This run uses the IHP SG13G2 PDK with a modified .lib file. The gates' delay, capacitance and power values were changed, so the results differ from those of the original IHP SG13G2. The other PDK files (.lef, .gds, wire RC) are unchanged.

### src/rtl/scoreboard_pkg.sv
// Shared types and constants for the two-player scoreboard: score width and limit,
// pending-op encoding and display scheduler state encoding.
package scoreboard_pkg;

  localparam int SCORE_W   = 7;
  localparam int MAX_SCORE = 99;

  typedef enum logic {
    OP_UP   = 1'b0,
    OP_DOWN = 1'b1
  } op_e;

  typedef enum logic {
    ST_ROTATE = 1'b0,
    ST_HOLD   = 1'b1
  } disp_state_e;

  typedef struct packed {
    logic valid;
    op_e  op;
  } slot_t;

  // Saturating step: UP stops at MAX_SCORE, DOWN stops at 0.
  function automatic logic [SCORE_W-1:0] apply_op(input logic [SCORE_W-1:0] score,
                                                  input op_e                op);
    logic [SCORE_W-1:0] result;
    result = score;
    if (op == OP_UP) begin
      if (score != SCORE_W'(MAX_SCORE)) result = score + SCORE_W'(1);
    end else begin
      if (score != '0) result = score - SCORE_W'(1);
    end
    return result;
  endfunction

endpackage

### src/rtl/display_scheduler.sv
// Chooses which player's score drives the shared 7-seg path: rotates between
// players on a fixed period, and holds a freshly updated player for a longer period.
module display_scheduler
  import scoreboard_pkg::*;
#(
  parameter int SWAP_TICKS = 2000,
  parameter int HOLD_TICKS = 3000
) (
  input  logic i_clk,
  input  logic i_rstN,
  input  logic i_update,
  input  logic i_updPlayer,
  output logic o_dispSel
);

  localparam int MAX_TICKS = (SWAP_TICKS > HOLD_TICKS) ? SWAP_TICKS : HOLD_TICKS;
  localparam int CNT_W     = (MAX_TICKS > 1) ? $clog2(MAX_TICKS) : 1;

  disp_state_e      r_state;
  logic [CNT_W-1:0] r_cnt;
  logic             r_dispSel;

  // An update always wins over the timer so that a new score is shown at once.
  always_ff @(posedge i_clk or negedge i_rstN) begin
    if (!i_rstN) begin
      r_state   <= ST_ROTATE;
      r_cnt     <= CNT_W'(SWAP_TICKS - 1);
      r_dispSel <= 1'b0;
    end else if (i_update) begin
      r_state   <= ST_HOLD;
      r_cnt     <= CNT_W'(HOLD_TICKS - 1);
      r_dispSel <= i_updPlayer;
    end else begin
      case (r_state)
        ST_ROTATE: begin
          if (r_cnt == '0) begin
            r_dispSel <= ~r_dispSel;
            r_cnt     <= CNT_W'(SWAP_TICKS - 1);
          end else begin
            r_cnt <= r_cnt - CNT_W'(1);
          end
        end
        ST_HOLD: begin
          if (r_cnt == '0) begin
            r_state <= ST_ROTATE;
            r_cnt   <= CNT_W'(SWAP_TICKS - 1);
          end else begin
            r_cnt <= r_cnt - CNT_W'(1);
          end
        end
        default: begin
          r_state <= ST_ROTATE;
          r_cnt   <= CNT_W'(SWAP_TICKS - 1);
        end
      endcase
    end
  end

  assign o_dispSel = r_dispSel;

endmodule

### src/rtl/score_arbiter.sv
// Two-player score keeper: one pending request slot per player, round-robin grant
// of one slot per cycle into saturating 0..99 scores, plus shared display selection.
module score_arbiter
  import scoreboard_pkg::*;
#(
  parameter int SWAP_TICKS = 2000,
  parameter int HOLD_TICKS = 3000
) (
  input  logic               clk_1khz_i,
  input  logic               rst_n_i,
  input  logic               up_a_i,
  input  logic               down_a_i,
  input  logic               up_b_i,
  input  logic               down_b_i,
  output logic [SCORE_W-1:0] score_a_o,
  output logic [SCORE_W-1:0] score_b_o,
  output logic [SCORE_W-1:0] disp_score_o,
  output logic               disp_sel_o,
  output logic               overflow_o
);

  // Index 0 is player A, index 1 is player B throughout.
  slot_t [1:0]              r_slot;
  logic  [1:0][SCORE_W-1:0] r_score;
  logic                     r_favorB;
  logic                     r_overflow;

  logic [1:0] w_up;
  logic [1:0] w_down;
  logic [1:0] w_req;
  op_e  [1:0] w_reqOp;
  logic [1:0] w_grant;
  logic [1:0] w_drop;
  logic       w_update;
  logic       w_dispSel;

  assign w_up   = {up_b_i, down_b_i & 1'b0 | up_b_i & 1'b0 | up_a_i} | {1'b0, 1'b0};
  assign w_down = {down_b_i, down_a_i};

  // Up and down together cancel out; a request into a busy slot is dropped unless
  // that slot is being drained on this same edge.
  always_comb begin
    w_req   = '0;
    w_reqOp = {OP_UP, OP_UP};
    w_drop  = '0;
    w_grant[0] = r_slot[0].valid & (~r_slot[1].valid | ~r_favorB);
    w_grant[1] = r_slot[1].valid & (~r_slot[0].valid |  r_favorB);
    for (int p = 0; p < 2; p++) begin
      w_req[p]   = w_up[p] ^ w_down[p];
      w_reqOp[p] = w_down[p] ? OP_DOWN : OP_UP;
      w_drop[p]  = w_req[p] & r_slot[p].valid & ~w_grant[p];
    end
  end

  assign w_update = |w_grant;

  always_ff @(posedge clk_1khz_i or negedge rst_n_i) begin
    if (!rst_n_i) begin
      r_slot     <= '0;
      r_score    <= '0;
      r_favorB   <= 1'b0;
      r_overflow <= 1'b0;
    end else begin
      for (int p = 0; p < 2; p++) begin
        if (w_req[p] && (!r_slot[p].valid || w_grant[p])) begin
          r_slot[p] <= slot_t'{valid: 1'b1, op: w_reqOp[p]};
        end else if (w_grant[p]) begin
          r_slot[p].valid <= 1'b0;
        end
        if (w_grant[p]) begin
          r_score[p] <= apply_op(r_score[p], r_slot[p].op);
        end
      end
      if (w_update) r_favorB <= w_grant[0];
      if (|w_drop) r_overflow <= 1'b1;
    end
  end

  display_scheduler #(
    .SWAP_TICKS(SWAP_TICKS),
    .HOLD_TICKS(HOLD_TICKS)
  ) u_sched (
    .i_clk       (clk_1khz_i),
    .i_rstN      (rst_n_i),
    .i_update    (w_update),
    .i_updPlayer (w_grant[1]),
    .o_dispSel   (w_dispSel)
  );

  assign score_a_o    = r_score[0];
  assign score_b_o    = r_score[1];
  assign disp_sel_o   = w_dispSel;
  assign disp_score_o = w_dispSel ? r_score[1] : r_score[0];
  assign overflow_o   = r_overflow;

endmodule

### config.mk
export PLATFORM = ihp-sg13g2
export DESIGN_NAME = score_arbiter
export DESIGN_NICKNAME = d
export VERILOG_FILES = /design/src/rtl/scoreboard_pkg.sv /design/src/rtl/display_scheduler.sv /design/src/rtl/score_arbiter.sv
export SDC_FILE = /design/constraint.sdc
export NUM_CORES = 1
export LEC_CHECK = 0
export ABC_CLOCK_PERIOD_IN_PS = 1500
export BUFFER_PORTS_ARGS = -buffer_cell sg13g2_buf_2
export CORE_UTILIZATION = 30
export CTS_CLUSTER_DIAMETER = 120
export CTS_CLUSTER_SIZE = 7
export DETAILED_ROUTE_END_ITERATION = 16
export LIB_FILES = /design/modified/sg13g2_stdcell_typ_1p20V_25C.lib
export SKIP_LAST_GASP = 1
export SYNTH_ARGS = -nofsm -noshare
export SYNTH_HDL_FRONTEND = slang
export SYNTH_SLANG_ARGS = --single-unit
### constraint.sdc
create_clock -name clk_1khz_i -period 1.5 [get_ports clk_1khz_i]
set_clock_uncertainty 0.05 [all_clocks]
set_input_delay 0 -clock clk_1khz_i [delete_from_list [all_inputs] [get_ports clk_1khz_i]]
set_output_delay 0 -clock clk_1khz_i [all_outputs]
set_load 0.005 [all_outputs]
### ihp-sg13g2_excerpts/config.mk
# From ihp-sg13g2/config.mk (excerpt)
# A value set with ?= is a default, which the design's own settings replace.
export DONT_USE_CELLS += \
sg13g2_lgcp_1 \
sg13g2_sighold \
sg13g2_slgcp_1 \
sg13g2_dfrbp_2
export MIN_ROUTING_LAYER    ?= Metal2
export MAX_ROUTING_LAYER    ?= Metal5
### ihp-sg13g2_excerpts/tech.lef
# From ihp-sg13g2/lef/sg13g2_tech.lef (excerpt)
LAYER Metal1
  TYPE ROUTING ;
  DIRECTION HORIZONTAL ;
  PITCH 0.42 ;
  WIDTH 0.16 ;
END Metal1
LAYER Metal2
  TYPE ROUTING ;
  DIRECTION VERTICAL ;
  PITCH 0.48 ;
  WIDTH 0.20 ;
END Metal2
LAYER Metal3
  TYPE ROUTING ;
  DIRECTION HORIZONTAL ;
  PITCH 0.42 ;
  WIDTH 0.20 ;
END Metal3
LAYER Metal4
  TYPE ROUTING ;
  DIRECTION VERTICAL ;
  PITCH 0.48 ;
  WIDTH 0.20 ;
END Metal4
LAYER Metal5
  TYPE ROUTING ;
  DIRECTION HORIZONTAL ;
  PITCH 0.42 ;
  WIDTH 0.20 ;
END Metal5
# From ihp-sg13g2/lef/sg13g2_stdcell.lef (excerpt)
SITE CoreSite
  CLASS CORE ;
  SIZE 0.48 BY 3.78 ;
END CoreSite
### ihp-sg13g2_excerpts/setRC.tcl
# From ihp-sg13g2/setRC.tcl (excerpt)
# kohm/um and pF/um, for estimates until the routed wires are extracted.
set_layer_rc -layer Metal2 -resistance 2.53519E-03 -capacitance 1.69121E-04
set_layer_rc -layer Metal3 -resistance 1.54329E-03 -capacitance 1.82832E-04
set_layer_rc -layer Metal4 -resistance 6.31424E-04 -capacitance 1.66454E-04
set_layer_rc -layer Metal5 -resistance 6.84051E-04 -capacitance 8.57431E-05
set_wire_rc -signal -resistance 2.07259E-03 -capacitance 1.73072E-04
set_wire_rc -clock -resistance 2.48603E-03 -capacitance 1.44812E-04
### ihp-sg13g2_excerpts/modified/cells.lib
/* modified .lib (not the original values) */
/* An excerpt, not the whole library; the values are the modified ones that the flow read. It holds,
   for a selection of cell families, the type with the most total area after synthesis of the first
   run. It also covers part of the worst setup path after synthesis of the first run. Delay tables
   are given for some arcs of that path, cut to the rows and columns near its slews and loads. Of an
   arc's conditions, only those that set its delay on the path are kept. The other tables are
   samples, cut to their first index points. Other cells, attributes and tables are omitted. */
/* /design/modified/sg13g2_stdcell_typ_1p20V_25C.lib (modified) */
library (sg13g2_stdcell_typ_1p20V_25C) {
  delay_model : table_lookup;
  capacitive_load_unit (1,pf);
  leakage_power_unit : "1pW";
  time_unit : "1ns";
  voltage_unit : "1V";
  nom_voltage : 1.2;
  power_lut_template (POWER_7x7ds1) {
    variable_1 : input_transition_time;
    variable_2 : total_output_net_capacitance;
  }
  lu_table_template (TIMING_DELAY_7x7ds1) {
    variable_1 : input_net_transition;
    variable_2 : total_output_net_capacitance;
  }
  power_lut_template (passive_POWER_7x1ds1) {
    variable_1 : input_transition_time;
  }
  cell (sg13g2_a21o_1) {
    area : 12.7008;
    cell_leakage_power : 191.538;
    pin (X) {
      direction : "output";
      function : "((A1*A2)+B1)";
      timing () {
        related_pin : "A2";
        timing_sense : positive_unate;
        timing_type : combinational;
        when : "!B1";
        cell_rise (TIMING_DELAY_7x7ds1) {
          index_1 ("0.0186, 0.0966, 0.174");
          index_2 ("0.001, 0.0234, 0.039");
          values ( \
            "0.0846909, 0.155278, 0.199183", \
            "0.117911, 0.188922, 0.232824", \
            "0.142171, 0.214277, 0.258252" \
          );
        }
      }
    }
    pin (A1) {
      direction : "input";
      capacitance : 0.00260888;
    }
    pin (A2) {
      direction : "input";
      capacitance : 0.00269505;
    }
    pin (B1) {
      direction : "input";
      capacitance : 0.00252636;
    }
  }
  cell (sg13g2_a21oi_2) {
    area : 14.5152;
    pin (Y) {
      direction : "output";
      function : "!((A1*A2)+B1)";
      timing () {
        related_pin : "A1";
        timing_sense : negative_unate;
        timing_type : combinational;
        cell_rise (TIMING_DELAY_7x7ds1) {
          index_1 ("0.0186, 0.0966");
          index_2 ("0.001, 0.0468, 0.078");
          values ( \
            "0.0426892, 0.17852, 0.269002", \
            "0.0672979, 0.210893, 0.301835" \
          );
        }
      }
    }
    pin (A1) {
      direction : "input";
      capacitance : 0.00558052;
    }
    pin (A2) {
      direction : "input";
      capacitance : 0.00583707;
    }
    pin (B1) {
      direction : "input";
      capacitance : 0.00541451;
    }
  }
  cell (sg13g2_and2_1) {
    area : 9.072;
    cell_leakage_power : 188.526;
    pin (X) {
      direction : "output";
      function : "(A*B)";
      timing () {
        related_pin : "A";
        timing_sense : positive_unate;
        timing_type : combinational;
        cell_rise (TIMING_DELAY_7x7ds1) {
          index_1 ("0.0186, 0.0966");
          index_2 ("0.001, 0.0234");
          values ( \
            "0.0556899, 0.113469", \
            "0.0827292, 0.141326" \
          );
        }
      }
    }
    pin (A) {
      direction : "input";
      capacitance : 0.00241543;
    }
    pin (B) {
      direction : "input";
      capacitance : 0.00240931;
    }
  }
  cell (sg13g2_buf_8) {
    area : 23.5872;
    cell_leakage_power : 1655.53;
    pin (X) {
      direction : "output";
      function : "A";
      timing () {
        related_pin : "A";
        timing_sense : positive_unate;
        timing_type : combinational;
        cell_rise (TIMING_DELAY_7x7ds1) {
          index_1 ("0.0186, 0.0966");
          index_2 ("0.001, 0.1872, 0.312");
          values ( \
            "0.0351984, 0.0810879, 0.108724", \
            "0.0590175, 0.105648, 0.13319" \
          );
        }
      }
    }
    pin (A) {
      direction : "input";
      capacitance : 0.00830881;
    }
  }
  cell (sg13g2_dfrbpq_1) {
    area : 48.9888;
    cell_leakage_power : 816.826;
    pin (Q) {
      direction : "output";
      function : "IQ";
      timing () {
        related_pin : "CLK";
        timing_sense : non_unate;
        timing_type : rising_edge;
        cell_rise (TIMING_DELAY_7x7ds1) {
          index_1 ("0.0186, 0.0966");
          index_2 ("0.001, 0.0234");
          values ( \
            "0.117234, 0.166167", \
            "0.145412, 0.194776" \
          );
        }
      }
    }
    pin (CLK) {
      direction : "input";
      capacitance : 0.0026312;
      internal_power () {
        rise_power (passive_POWER_7x1ds1) {
          index_1 ("0.0186, 0.0966, 0.174");
          values ( \
            "0.00629668, 0.00607648, 0.00609153" \
          );
        }
      }
    }
    pin (D) {
      direction : "input";
      capacitance : 0.00134864;
    }
    pin (RESET_B) {
      direction : "input";
      capacitance : 0.00483233;
    }
    ff (IQ,IQN) {
      clear : "RESET_B'";
      clocked_on : "CLK";
      next_state : "D";
    }
  }
  cell (sg13g2_inv_1) {
    area : 5.4432;
    cell_leakage_power : 154.358;
    pin (Y) {
      direction : "output";
      function : "!(A)";
      timing () {
        related_pin : "A";
        timing_sense : negative_unate;
        timing_type : combinational;
        cell_rise (TIMING_DELAY_7x7ds1) {
          index_1 ("0.0186, 0.0966, 0.174");
          index_2 ("0.001, 0.0234, 0.039");
          values ( \
            "0.0211816, 0.0874438, 0.131981", \
            "0.0410284, 0.1312, 0.177512", \
            "0.0509431, 0.165861, 0.217574" \
          );
        }
      }
    }
    pin (A) {
      direction : "input";
      capacitance : 0.00306817;
    }
  }
  cell (sg13g2_mux2_1) {
    area : 18.144;
    cell_leakage_power : 507.458;
    pin (X) {
      direction : "output";
      function : "(!S*A0)+(S*A1)";
      timing () {
        related_pin : "A0";
        timing_sense : positive_unate;
        timing_type : combinational;
        cell_rise (TIMING_DELAY_7x7ds1) {
          index_1 ("0.0186, 0.0966, 0.174");
          index_2 ("0.001, 0.0234");
          values ( \
            "0.0855388, 0.162", \
            "0.12399, 0.200812", \
            "0.150155, 0.227944" \
          );
        }
      }
    }
    pin (A0) {
      direction : "input";
      capacitance : 0.00272494;
    }
    pin (A1) {
      direction : "input";
      capacitance : 0.00282692;
    }
    pin (S) {
      direction : "input";
      capacitance : 0.0049493;
    }
  }
  cell (sg13g2_nand2_1) {
    area : 7.2576;
    cell_leakage_power : 167.366;
    pin (Y) {
      direction : "output";
      function : "!(A*B)";
      internal_power () {
        related_pin : "B";
        rise_power (POWER_7x7ds1) {
          index_1 ("0.0186, 0.0966, 0.174");
          index_2 ("0.001, 0.0234");
          values ( \
            "0.00182224, 0.00196007", \
            "0.00167973, 0.0018329", \
            "0.00178841, 0.00177529" \
          );
        }
      }
    }
    pin (A) {
      direction : "input";
      capacitance : 0.00236646;
    }
    pin (B) {
      direction : "input";
      capacitance : 0.00244206;
    }
  }
  cell (sg13g2_nand4_1) {
    area : 10.8864;
    pin (Y) {
      direction : "output";
      function : "!(A*B*C*D)";
      timing () {
        related_pin : "D";
        timing_sense : negative_unate;
        timing_type : combinational;
        cell_fall (TIMING_DELAY_7x7ds1) {
          index_1 ("0.0966, 0.174, 0.3294");
          index_2 ("0.001, 0.0234, 0.039");
          values ( \
            "0.0848593, 0.226188, 0.322058", \
            "0.09867, 0.24448, 0.34077", \
            "0.118942, 0.276132, 0.374842" \
          );
        }
      }
    }
    pin (A) {
      direction : "input";
      capacitance : 0.00235424;
    }
    pin (B) {
      direction : "input";
      capacitance : 0.00246848;
    }
    pin (C) {
      direction : "input";
      capacitance : 0.00248384;
    }
    pin (D) {
      direction : "input";
      capacitance : 0.00245946;
    }
  }
  cell (sg13g2_nor2_1) {
    area : 7.2576;
    cell_leakage_power : 121.068;
    pin (Y) {
      direction : "output";
      function : "!(A+B)";
    }
    pin (A) {
      direction : "input";
      capacitance : 0.0031319;
    }
    pin (B) {
      direction : "input";
      capacitance : 0.00300663;
    }
  }
  cell (sg13g2_nor2b_1) {
    area : 9.072;
    pin (Y) {
      direction : "output";
      function : "!(A+!B_N)";
      timing () {
        related_pin : "B_N";
        timing_sense : positive_unate;
        timing_type : combinational;
        cell_rise (TIMING_DELAY_7x7ds1) {
          index_1 ("0.0186, 0.0966");
          index_2 ("0.001, 0.0234");
          values ( \
            "0.0790797, 0.223519", \
            "0.115972, 0.260684" \
          );
        }
      }
    }
    pin (A) {
      direction : "input";
      capacitance : 0.00301118;
    }
    pin (B_N) {
      direction : "input";
      capacitance : 0.00233391;
    }
  }
  cell (sg13g2_o21ai_1) {
    area : 9.072;
    cell_leakage_power : 170.964;
    pin (Y) {
      direction : "output";
      function : "!((A1+A2)*B1)";
      timing () {
        related_pin : "A1";
        timing_sense : negative_unate;
        timing_type : combinational;
        cell_rise (TIMING_DELAY_7x7ds1) {
          index_1 ("0.0186, 0.0966");
          index_2 ("0.001, 0.0234, 0.039");
          values ( \
            "0.0401049, 0.134176, 0.19859", \
            "0.057209, 0.153619, 0.218203" \
          );
        }
      }
      internal_power () {
        related_pin : "B1";
        rise_power (POWER_7x7ds1) {
          index_1 ("0.0186, 0.0966, 0.174");
          index_2 ("0.001, 0.0234, 0.039");
          values ( \
            "0.00163983, 0.00213711, 0.00212973", \
            "0.00149133, 0.00190857, 0.0019463", \
            "0.0016349, 0.0017685, 0.00190053" \
          );
        }
      }
    }
    pin (A1) {
      direction : "input";
      capacitance : 0.00306811;
    }
    pin (A2) {
      direction : "input";
      capacitance : 0.00303995;
    }
    pin (B1) {
      direction : "input";
      capacitance : 0.00292076;
    }
  }
  cell (sg13g2_or2_1) {
    area : 9.072;
    cell_leakage_power : 163.151;
    pin (X) {
      direction : "output";
      function : "(A+B)";
      timing () {
        related_pin : "A";
        timing_sense : positive_unate;
        timing_type : combinational;
        cell_rise (TIMING_DELAY_7x7ds1) {
          index_1 ("0.0186, 0.0966");
          index_2 ("0.001, 0.0234");
          values ( \
            "0.0343837, 0.074628", \
            "0.0570535, 0.0976171" \
          );
        }
      }
    }
    pin (A) {
      direction : "input";
      capacitance : 0.00244406;
    }
    pin (B) {
      direction : "input";
      capacitance : 0.00227415;
    }
  }
  cell (sg13g2_xor2_1) {
    area : 14.5152;
    cell_leakage_power : 341.911;
    pin (X) {
      direction : "output";
      function : "(A^B)";
      timing () {
        related_pin : "A";
        timing_sense : non_unate;
        timing_type : combinational;
        cell_rise (TIMING_DELAY_7x7ds1) {
          index_1 ("0.0186, 0.0966");
          index_2 ("0.001, 0.0234, 0.039");
          values ( \
            "0.0369975, 0.12012, 0.177051", \
            "0.0550239, 0.140973, 0.198089" \
          );
        }
      }
    }
    pin (A) {
      direction : "input";
      capacitance : 0.00482603;
    }
    pin (B) {
      direction : "input";
      capacitance : 0.00431391;
    }
  }
}
Results with the modified .lib:
# Word-level counts from Yosys, hierarchy flattened
# Index checks and enable logic that the tools add are counted.
# word_totals
ff_bits	34
n_memories	0
mem_bits_ro	0
elab_cells	77
ramBits	0
latchBits	0
output_inout_bits	23
# classes
addsub	5
n_mux	21
n_reduce_logical	19
shifts	0
eq_ne	5
div	0
n_mul	0
n_lt_le_gt_ge	0
bitwise_logic	16
# ops
op	count
$mux W7	7
$mux W12	2
$add A7 B1 Y7 const B	2
$ne A7 B7 Y1 const B	2
$reduce_bool A7 Y1	2
$sub A7 B1 Y7 const B	2
$logic_not A12 Y1	1
$mux W1	12
$sub A12 B1 Y12 const B	1
$reduce_bool A2 Y1	5
$and A1 B1 Y1	6
$ne A2 B1 Y1 const B	3
$not A1 Y1	6
$reduce_and A3 Y1	2
$reduce_or A2 Y1	2
$logic_and A1 B1 Y1	2
$logic_not A1 Y1	2
$logic_or A1 B1 Y1	2
$or A1 B1 Y1	2
$reduce_and A2 Y1	1
$xor A1 B1 Y1	2

# Depth between registers and ports, before layout
# Gate-level depths: netlist of the first run.
# depth
ltp_word	6
ltp_mapped	6

# Cells and area by module
# A second synthesis of the first run with hierarchy kept.
# hier_totals
hier_cells	201
area_unflattened_um2	3383.8
# modules_own_cells
module	cells_each	area_each_um2	n_inst
score_arbiter	134	2144.6	1
display_scheduler	67	1239.2	1

# Least setup slack after synthesis of the first run
# OpenSTA, ideal clock, no wires.
# synth_timing
kind	register to register
start	register r_score, in the netlist score_b_o[0]
end	register r_score, in the netlist score_b_o[0]
required_time_ns	1.363
path_slack_ns	0.565
path_stages_with_launch	7
period_less_slack_ns	0.935
arrival_ns	0.797
setup_time_ns	0.087
path_buffers	1
path_cell_list	dfrbpq_1 buf_8 nor2b_1 nand4_1 a21oi_2 a21o_1 a21o_1
# synth_via
elab_chain_cells	3
word_cells_on_any_way	10
cone_classes	2 x add/sub; 2 x eq/ne; 3 x mux; 3 x reduce/logical
# synth_lines
element	line	text
from (decl)	score_arbiter.sv:24	logic [1:0][SCORE_W-1:0] r_score;
from (signal, indexed assignment)	score_arbiter.sv:71	r_score[p] <= apply_op(r_score[p], r_slot[p].op);
$add A7 B1 Y7, or another cell as far along	scoreboard_pkg.sv:29	if (score != SCORE_W'(MAX_SCORE)) result = score + SCORE_W'(1);
$mux W7, or another cell as far along	scoreboard_pkg.sv:29	
$mux W7 / $reduce_and A3 Y1 (equally long branches)	--	
# Several ways; a longest one is shown, not always the timed one. The select of a mux whose other input is x is not followed.
# A chain may end at the register's enable or synchronous reset.

# Worst setup path after layout of the first run
# Same ends and word-level chain as after synthesis.

# The excerpt's cells in the synthesized netlist of the first run
# synth_cell_usage
lib_cell	count	total_area_um2
dfrbpq_1	34	1665.6
o21ai_1	22	199.6
nand2_1	20	145.2
nor2_1	20	145.2
xor2_1	9	130.6
mux2_1	6	108.9
a21o_1	7	88.9
or2_1	9	81.6
inv_1	9	49.0
nand4_1	4	43.5
and2_1	3	27.2
nor2b_1	3	27.2
buf_8	1	23.6
a21oi_2	1	14.5
types not in the excerpt (15)	61	651.2
all cells	209	3401.8

# Slew, load and delay along the worst setup path after synthesis of the first run
# OpenSTA, ideal clock, no wires.
# synth_path_start
kind	register to register
launch_clk_at_ns	0.0000
# synth_path_arcs
lib_cell	arc	edge_in_out	in_slew_ns	fanout	output_load_pF	cell_delay_ns
dfrbpq_1	CLK to Q	rise to rise	0.0000	2	0.0134	0.1376
buf_8	A to X	rise to rise	0.0487	9	0.0260	0.0506
nor2b_1	B_N to Y	rise to rise	0.0175	4	0.0101	0.1370
nand4_1	D to Y	rise to fall	0.1167	1	0.0056	0.1179
a21oi_2	A1 to Y	fall to rise	0.0829	8	0.0233	0.1322
a21o_1	A2 to X	rise to rise	0.1231	1	0.0027	0.1318
a21o_1	A2 to X	rise to rise	0.0290	1	0.0013	0.0902
# synth_capture
arrival_ns	0.7973
required_time_ns	1.3627
path_slack_ns	0.5654

Results with the modified .lib:
==> results.toml, run 1 <==
[status]
status = "completed"

[worst_setup_path]
timing.rr.end = "score_b_o[0]$_DFFE_PN0P_"
rr_worst_depth = 5
r2r_slack_ns = 0.45
cp.required_ns = 1.50
endpoint_kind = "flop"
cp_max_fo = 8
crit_end = "score_b_o[0]$_DFFE_PN0P_"
crit_type = "flop to flop"
r2r-start = "score_b_o[0]$_DFFE_PN0P_"
startpoint = "score_b_o[0]$_DFFE_PN0P_"
worstSetupStartpointType = "flop"
worstPathArrival_ns = 1.04

[timing]
post-route-min-period_ns = 1.05
finalHoldViolations = 0
final-setup-viol-count = 0
fanout_violations = 0
slew_headroom = 0.897
rsz0062_at_grt = "false"
finalMaxSlewViolations = 0
fin_ws_ns = 0.454
fin_tns_setup_ns = 0
worst_pin_slew_ns = 0.258
fmax_mhz = 956
period_share = 0.697

[cells_and_area]
post-route-util = 0.369
nFillCells = 703
final_nets = 269
area_delta_synth_final_pct = 17.5
postLayoutCellArea_um2 = 4000
antenna_cells = 0
drive_above_1_share = 0.172

[job]
maxCapViolations = 0

[cts]
cts_tree = "done"
clockBufferDepth = 2
cts_buffers = 9
insertion_delay_ns = 0.13
cts_root_buf = "buf_4"
cts.sink_count = 34
clk_pin_slew_ns = 0.03
htree_levels = 3

[synthesis]
synth.most_common_cell = "dfrbpq_1"
yosysUniqueCellTypes = 29
synth_top_area_frac = 0.490
synth_area_leaders = "dfrbpq_1 49%, o21ai_1 5.9%, nand2_1 4.3%"
yosysWarnings = 1
synth_seq_cells = 34
synth_nets = 215
synth_cells = 209
synthesis.area_um2 = 3400
ys_seq_area_frac = 0.490
synth_ff_type = "dfrbpq_1"
syn_avg_cell_area_um2 = 16.3
yosysTopAreaCell = "dfrbpq_1"
yosys-top-cells-count = "34 x dfrbpq_1, 22 x o21ai_1, 20 x nand2_1, 20 x nor2_1"

[place]
hpwl_mm = 4.72
gp_congestion = 0.531
dp_slack_ns = 0.459
placed_area_um2 = 3700
numPortBuffers = 28

[global_route]
grt_overflow = 0
grt_usage = 0.0460
grt_max_degree = 9
grt_pass1_wl_mm = 10.2
grt_pass1_vias = 1666
antenna_found_initial = 0

[floorplanning]
die_area_um2 = 20000
die_width_um = 141
die_y_um = 141
coreArea_um2 = 10800
start_util = 0.314
num_io_pins = 29
rows = 27
n_tap_cell = 0

[power_and_ir_drop]
ir_worst_vdd_v = 0.00983
p_leak_nw = 824
cellPowerDensity_nw_per_um2 = 616

[routing]
final_antenna_net_count = 0
drt_iter0_markers = 72
drtPass1Iterations = 4
wl_per_cell_um = 23.7
vias = 1611
drc_errors = 0
drt-total-wl_mm = 6.32
via_per_inst = 6.03

[hold_path]
hold_path_class = "flop to flop"
metal layers:
layer | wire length [µm] | vias up | global-route usage
Metal1 | - | 877 | -
Metal2 | 3400 | 726 | 0.111
Metal3 | 2890 | 8 | 0.0769
Metal4 | 24 | 0 | 0
Metal5 | 0 | - | 0
logic make-up (layout without fill, tap and decap cells):
logic type | Yosys count | count (layout) | share of synthesized area
buffers and inverters | 14 | 72 | 0.0304
XOR/XNOR | 16 | 16 | 0.0683
multiplexers | 6 | 6 | 0.0320
AND/OR/NAND/NOR | 95 | 95 | 0.250
AO/OA/AOI/OAI | 44 | 44 | 0.130
flip-flops | 34 | 34 | 0.490
where the power goes:
| group | total (mW) | switching [mW] | internal [mW] |
|---|---|---|---|
| Combinational | 0.982 | 0.532 | 0.450 |
| Sequential | 1.07 | 0.196 | 0.873 |
| Clock | 0.412 | 0.210 | 0.202 |
| Total | 2.46 | 0.937 | 1.53 |
flip-flops by register name (all words and copies together) (netlist names):
signal,cells
u_sched.o_dispSel,1
score_b_o,7
r_favorB,1
u_sched.r_cnt,12
score_a_o,7
r_slot,4
u_sched.r_state,1
overflow_o,1
worst min-delay path by stage:
stage	startpoint	endpoint	slack (ns)	depth (start not counted)
2_1_floorplan	up_a_i	r_slot[0]$_DFFE_PN0P_	0.002	1
3_3_place_gp	up_b_i	r_slot[2]$_DFFE_PN0P_	0.05	2
3_5_place_dp	up_a_i	r_slot[0]$_DFFE_PN0P_	0.05	2
4_1_cts	score_b_o[6]$_DFFE_PN0P_	score_b_o[6]$_DFFE_PN0P_	0.17	1
5_1_grt	score_b_o[6]$_DFFE_PN0P_	score_b_o[6]$_DFFE_PN0P_	0.19	1
6_report	score_b_o[6]$_DFFE_PN0P_	score_b_o[6]$_DFFE_PN0P_	0.17	1
placed cells by master, fill, tap and decap left out:
cell / synthesis / routed
nand2_1: 20 / 20
nor2_1: 20 / 20
buf_2: 1 / 35
nor3_1: 9 / 9
nor2b_1: 3 / 3
inv_1: 9 / 9
or4_1: 1 / 1
a21oi_2: 1 / 1
o21ai_1: 22 / 22
mux2_1: 6 / 6
buf_4: 0 / 9
dlygate4sd3_1: 0 / 7
and4_1: 1 / 1
or3_1: 3 / 3
a21oi_1: 9 / 9
nand2b_1: 5 / 5
xor2_1: 9 / 9
a22oi_1: 4 / 4
dfrbpq_1: 34 / 34
nor4_1: 6 / 6
a21o_1: 7 / 7
nor4_2: 1 / 1
nand4_1: 4 / 4
nand3b_1: 2 / 2
buf_1: 3 / 12
nand3_1: 8 / 8
a221oi_1: 1 / 1
xnor2_1: 7 / 7
or2_1: 9 / 9
and2_1: 3 / 3
area by class of cell:
class,count,area (µm²),area share
flip-flops and latches,34,1670,0.417
inverters,9,49.0,0.0123
repair buffers,48,464,0.116
clock buffers,15,185,0.0463
multi-input cells,161,1630,0.409
per-stage QoR:
step	cells	hold slack (ns)	total power, mW
after CTS	267	0.175	2.51
final	267	0.169	2.46
after detailed placement	245	0.0462	2.06
after global placement	245	0.0531	2.03
after floorplan	209	0.00212	1.65
after global routing	267	0.190	2.69
worst max-delay path: stages (launching register included):
cell	delay, ns
dfrbpq_1	0.17
nor2b_1	0.18
nand4_1	0.13
a21oi_2	0.18
a21o_1	0.15
a21o_1	0.10
what timing repair did:
action	in CTS	in global routing
hold buffers	7	0
gates resized for setup	0	0
endpoints found under the hold margin	11	0
setup buffers	0	0
endpoints found under the setup margin	0	0
Note: power is estimated with default switching activity, not from simulation.
==> inputs of run 2 (changes only) <==
- ABC_CLOCK_PERIOD_IN_PS: 1500 -> 1060
- clock period: 1.5 -> 1.06 ns (I/O delays scaled with it)
Results with the modified .lib:
==> results.toml, run 2 (synthesis gave the netlist of run 1 again) <==
[routing]
drt-total-wl_mm = 6.22
final_antenna_net_count = 0
drc_errors = 0
vias = 1667
drt_iter0_markers = 61
wl_per_cell_um = 22.3
drtPass1Iterations = 4
via_per_inst = 5.97

[cts]
insertion_delay_ns = 0.13
post_cts_resized = 0
cts.sink_count = 34
clk_pin_slew_ns = 0.03
cts_buffers = 9
clockBufferDepth = 2
cts_root_buf = "buf_4"
cts_tree = "done"
htree_levels = 3

[global_route]
use_metal4 = 0
antenna_found_initial = 0
grt_usage = 0.0452
grt_util_metal2 = 0.107
grt_pass1_wl_mm = 10.1
metal3_usage = 0.0769
grt_overflow = 0
grt_most_used_layer = "Metal2"
grt_max_degree = 9
grt_pass1_vias = 1715

[floorplanning]
n_tap_cell = 0
die_area_um2 = 20000
rows = 27
die_width_um = 141
num_io_pins = 29
die_y_um = 141
coreArea_um2 = 10800
start_util = 0.314

[power_and_ir_drop]
p_leak_nw = 819
cellPowerDensity_nw_per_um2 = 859
ir_worst_vdd_v = 0.00723
total_power_mw = 3.51

[worst_setup_path]
crit_type = "flop to flop"
crit_family = "compound AO/OA/AOI/OAI gates"
endpoint_kind = "flop"
cp.required_ns = 1.06
worstSetupStartpointType = "flop"
cp_num_buf_inv = 0
cp_cell_sequence = "nor2b_1 > nand4_1 > a21oi_2 > a21o_1 > a21o_1"
worstPathArrival_ns = 0.97
cp_max_fo = 6
crit_slowest_cell = "dfrbpq_1"
path_common_cell = "a21o_1"
critPathMaxStageDelay_ns = 0.17

[cells_and_area]
final_nets = 281
area_delta_synth_final_pct = 20.0
drive_above_1_share = 0.161
regMostFlops = "u_sched.r_cnt"
largest_register_ffs = 12
antenna_cells = 0
layout_common_cells = "34 x buf_2, 34 x dfrbpq_1, 25 x buf_1, 22 x o21ai_1"
stdcell_count = 279

[timing]
worst_pin_slew_ns = 0.277
final-setup-viol-count = 0
fanout_violations = 0
period_share = 0.917
post-route-min-period_ns = 0.972
fin_ws_ns = 0.0880
fmax_mhz = 1030
finalHoldViolations = 0
finalMaxSlewViolations = 0
slew_headroom = 0.890
rsz0062_at_grt = "false"
fin_tns_setup_ns = 0

[place]
dp_slack_ns = 0.105
numPortBuffers = 28
dp.cells = 257
hpwl_mm = 4.70
gp_congestion = 0.541

[hold_path]
hold_path_class = "flop to flop"

[status]
status = "completed"

[job]
maxCapViolations = 0
[run 2: cell types whose count changed in the layout (fill, tap and decap cells not counted)]
cell,change
buf_1,+13
buf_2,-1
[run 2: power breakdown]
group / switching, mW / internal [mW] / total (mW)
registers: 0.243 / 1.24 / 1.48
logic: 0.775 / 0.659 / 1.43
clock network: 0.310 / 0.285 / 0.596
total: 1.33 / 2.18 / 3.51
[run 2: final cells by class]
class,instances,area (µm²)
clock buffers,15,185
fillers,690,6740
inverters,9,49.0
multi-input cells,161,1630
flip-flops and latches,34,1670
repair buffers,60,550
[run 2: worst paths after layout]
check / slack (ns) / to / from / cells after the start
setup / recovery: 0.09 / score_b_o[0]$_DFFE_PN0P_ / score_b_o[0]$_DFFE_PN0P_ / 5
hold / removal: 0.17 / score_b_o[6]$_DFFE_PN0P_ / score_b_o[6]$_DFFE_PN0P_ / 1
setup reg to reg: 0.09 / score_b_o[0]$_DFFE_PN0P_ / score_b_o[0]$_DFFE_PN0P_ / 5
hold reg to reg: 0.17 / score_b_o[6]$_DFFE_PN0P_ / score_b_o[6]$_DFFE_PN0P_ / 1
max in group asynchronous: 0.48 / score_b_o[5]$_DFFE_PN0P_ / rst_n_i / 4
min in group asynchronous: 0.19 / u_sched.r_cnt[0]$_DFF_PN1_ / rst_n_i / 2
[run 2: through the flow]
stage	area (µm²)	hold WS, ns	util
floorplan	3400	0.00212	-
global placement	3780	0.0592	0.349
detailed placement	3780	0.0505	0.349
CTS	4080	0.171	0.377
global route	4080	0.189	0.377
finish	4080	0.167	0.377
[run 2: worst register-to-register path: stages, from the launching register on]
cell and delay [ns]:
dfrbpq_1 0.17, nor2b_1 0.17, nand4_1 0.12, a21oi_2 0.14, a21o_1 0.14, a21o_1 0.10
[run 2: layer usage]
metal	share of wire	wire length, µm
Metal3	0.47	2940
Metal5	0	0
Metal2	0.52	3230
Metal4	0.0076	47
[run 2: timing repair]
action / 4_1_cts / 5_1_grt
setup buffers: 0 / 0
hold endpoints to repair: 9 / 0
hold buffers: 7 / 0
==> inputs of run 3 (changes only) <==
- ABC_CLOCK_PERIOD_IN_PS: 1060 -> 800
- clock period: 1.06 -> 0.8 ns (I/O delays scaled with it)
Results with the modified .lib:
==> results.toml, run 3 (synthesis gave the netlist of run 1 again) <==
[cts]
clk_pin_slew_ns = 0.02
cts_tree = "done"
insertion_delay_ns = 0.13
htree_levels = 3
clockBufferDepth = 2
cts_root_buf = "buf_4"
cts_buffers = 9
cts.sink_count = 34

[routing]
wl_per_cell_um = 22.4
drt-total-wl_mm = 7.15
final_antenna_net_count = 0
drtPass1Iterations = 4
wl_metal2_mm = 4.09
vias = 1827
via_per_inst = 5.71
drc_errors = 0
drt_iter0_markers = 73
metal4_length_um = 153
wl_metal3_mm = 2.91

[floorplanning]
die_y_um = 141
n_tap_cell = 0
num_io_pins = 29
die_area_um2 = 20000
rows = 27
start_util = 0.314
coreArea_um2 = 10800
die_width_um = 141

[worst_setup_path]
endpoint_kind = "flop"
worstSetupStartpointType = "flop"
worstPathArrival_ns = 0.81
cp_num_buf_inv = 0
cp_max_fo = 3
critPathMaxStageDelay_ns = 0.16
crit_slowest_cell = "and4_1"
cp_cell_sequence = "nor2b_2 > and4_1 > a21oi_2 > nor3_2 > xor2_1"
cp.required_ns = 0.79
crit_type = "flop to flop"
crit_family = "simple AND/OR/NAND/NOR gates"

[cells_and_area]
nFillCells = 707
final_common_cell = "buf_1"
drive_above_1_share = 0.247
antenna_cells = 0
stdcell_count = 320
multiInputGateArea_um2 = 1740
final_nets = 322
regMostFlops = "u_sched.r_cnt"
layout_common_cells = "59 x buf_1, 42 x buf_2, 25 x dfrbpq_1, 22 x o21ai_1"
area_delta_synth_final_pct = 32.6
seq_area_um2 = 1680
post-route-util = 0.417
largest_register_ffs = 12

[power_and_ir_drop]
cellPowerDensity_nw_per_um2 = 1120
total_power_mw = 5.07
p_leak_nw = 764
ir_worst_vdd_v = 0.0157

[status]
violations = "setup timing"
status = "finished, violations left"

[timing]
fin_ws_ns = -0.0178
fin_tns_setup_ns = -0.0594
fanout_violations = 0
slew_headroom = 0.933
period_share = 1.02
post-route-min-period_ns = 0.818
rsz0062_at_grt = "true"
final-setup-viol-count = 5
worst_pin_slew_ns = 0.169
fmax_mhz = 1220
finalHoldViolations = 0
finalMaxSlewViolations = 0

[global_route]
grt_overflow = 0
grt_pass1_vias = 1830
antenna_found_initial = 0
grt_max_degree = 9
grt_usage = 0.0506
grt_pass1_wl_mm = 11.3

[place]
dp_slack_ns = -0.0502
dp.cells = 287
numPortBuffers = 28
hpwl_mm = 5.38
gp_congestion = 0.494

[job]
maxCapViolations = 0

[hold_path]
hold_path_class = "input port to flop"
## run 3: worst register-to-register path, stage by stage (launching register included)
cell      delay [ns]
dfrbpq_2        0.14
nor2b_2         0.12
and4_1          0.16
a21oi_2         0.09
nor3_2          0.10
xor2_1          0.07
## run 3: worst paths after layout
path	start	end	slack (ns)	depth (start not counted)
max	score_b_o[0]$_DFFE_PN0P_	score_b_o[5]$_DFFE_PN0P_	-0.02	5
min	up_a_i	r_slot[0]$_DFFE_PN0P_	0.15	3
max reg2reg	score_b_o[0]$_DFFE_PN0P_	score_b_o[5]$_DFFE_PN0P_	-0.02	5
min reg2reg	u_sched.r_state$_DFF_PN0_	u_sched.r_state$_DFF_PN0_	0.17	2
max in group asynchronous	rst_n_i	score_b_o[5]$_DFFE_PN0P_	0.27	4
min in group asynchronous	rst_n_i	r_slot[1]$_DFFE_PN0P_	0.20	2
## run 3: routing by layer
layer | vias up | share of wire | GRT usage
Metal2 | 823 | 0.57 | 0.136
Metal4 | 0 | 0.021 | 0
Metal3 | 25 | 0.41 | 0.0741
Metal5 | - | 0 | 0
Metal1 | 979 | - | -
## run 3: layout make-up
| class | instances | area share |
|---|---|---|
| multi-input cells | 161 | 0.386 |
| flip-flops and latches | 34 | 0.373 |
| clock buffers | 15 | 0.0410 |
| repair buffers | 101 | 0.189 |
| inverters | 9 | 0.0113 |
## run 3: stage by stage
step	hold slack (ns)	instance area [µm²]
2_1_floorplan	0.00212	3440
3_3_place_gp	0.0539	4040
4_1_cts	0.141	4410
3_5_place_dp	0.0532	4040
6_report	0.146	4510
5_1_grt	0.139	4510
## run 3: power by group
part	total [mW]	switching, mW	internal, mW
logic	2.35	1.32	1.03
registers	1.94	0.283	1.66
clock network	0.783	0.404	0.378
## run 3: timing repair
action,in CTS,in global routing
gates cloned,0,0
hold endpoints to repair,9,0
resized for setup,7,13
hold buffers,5,0
setup endpoints to repair,7,24
pin swaps,8,13
setup buffers,5,8
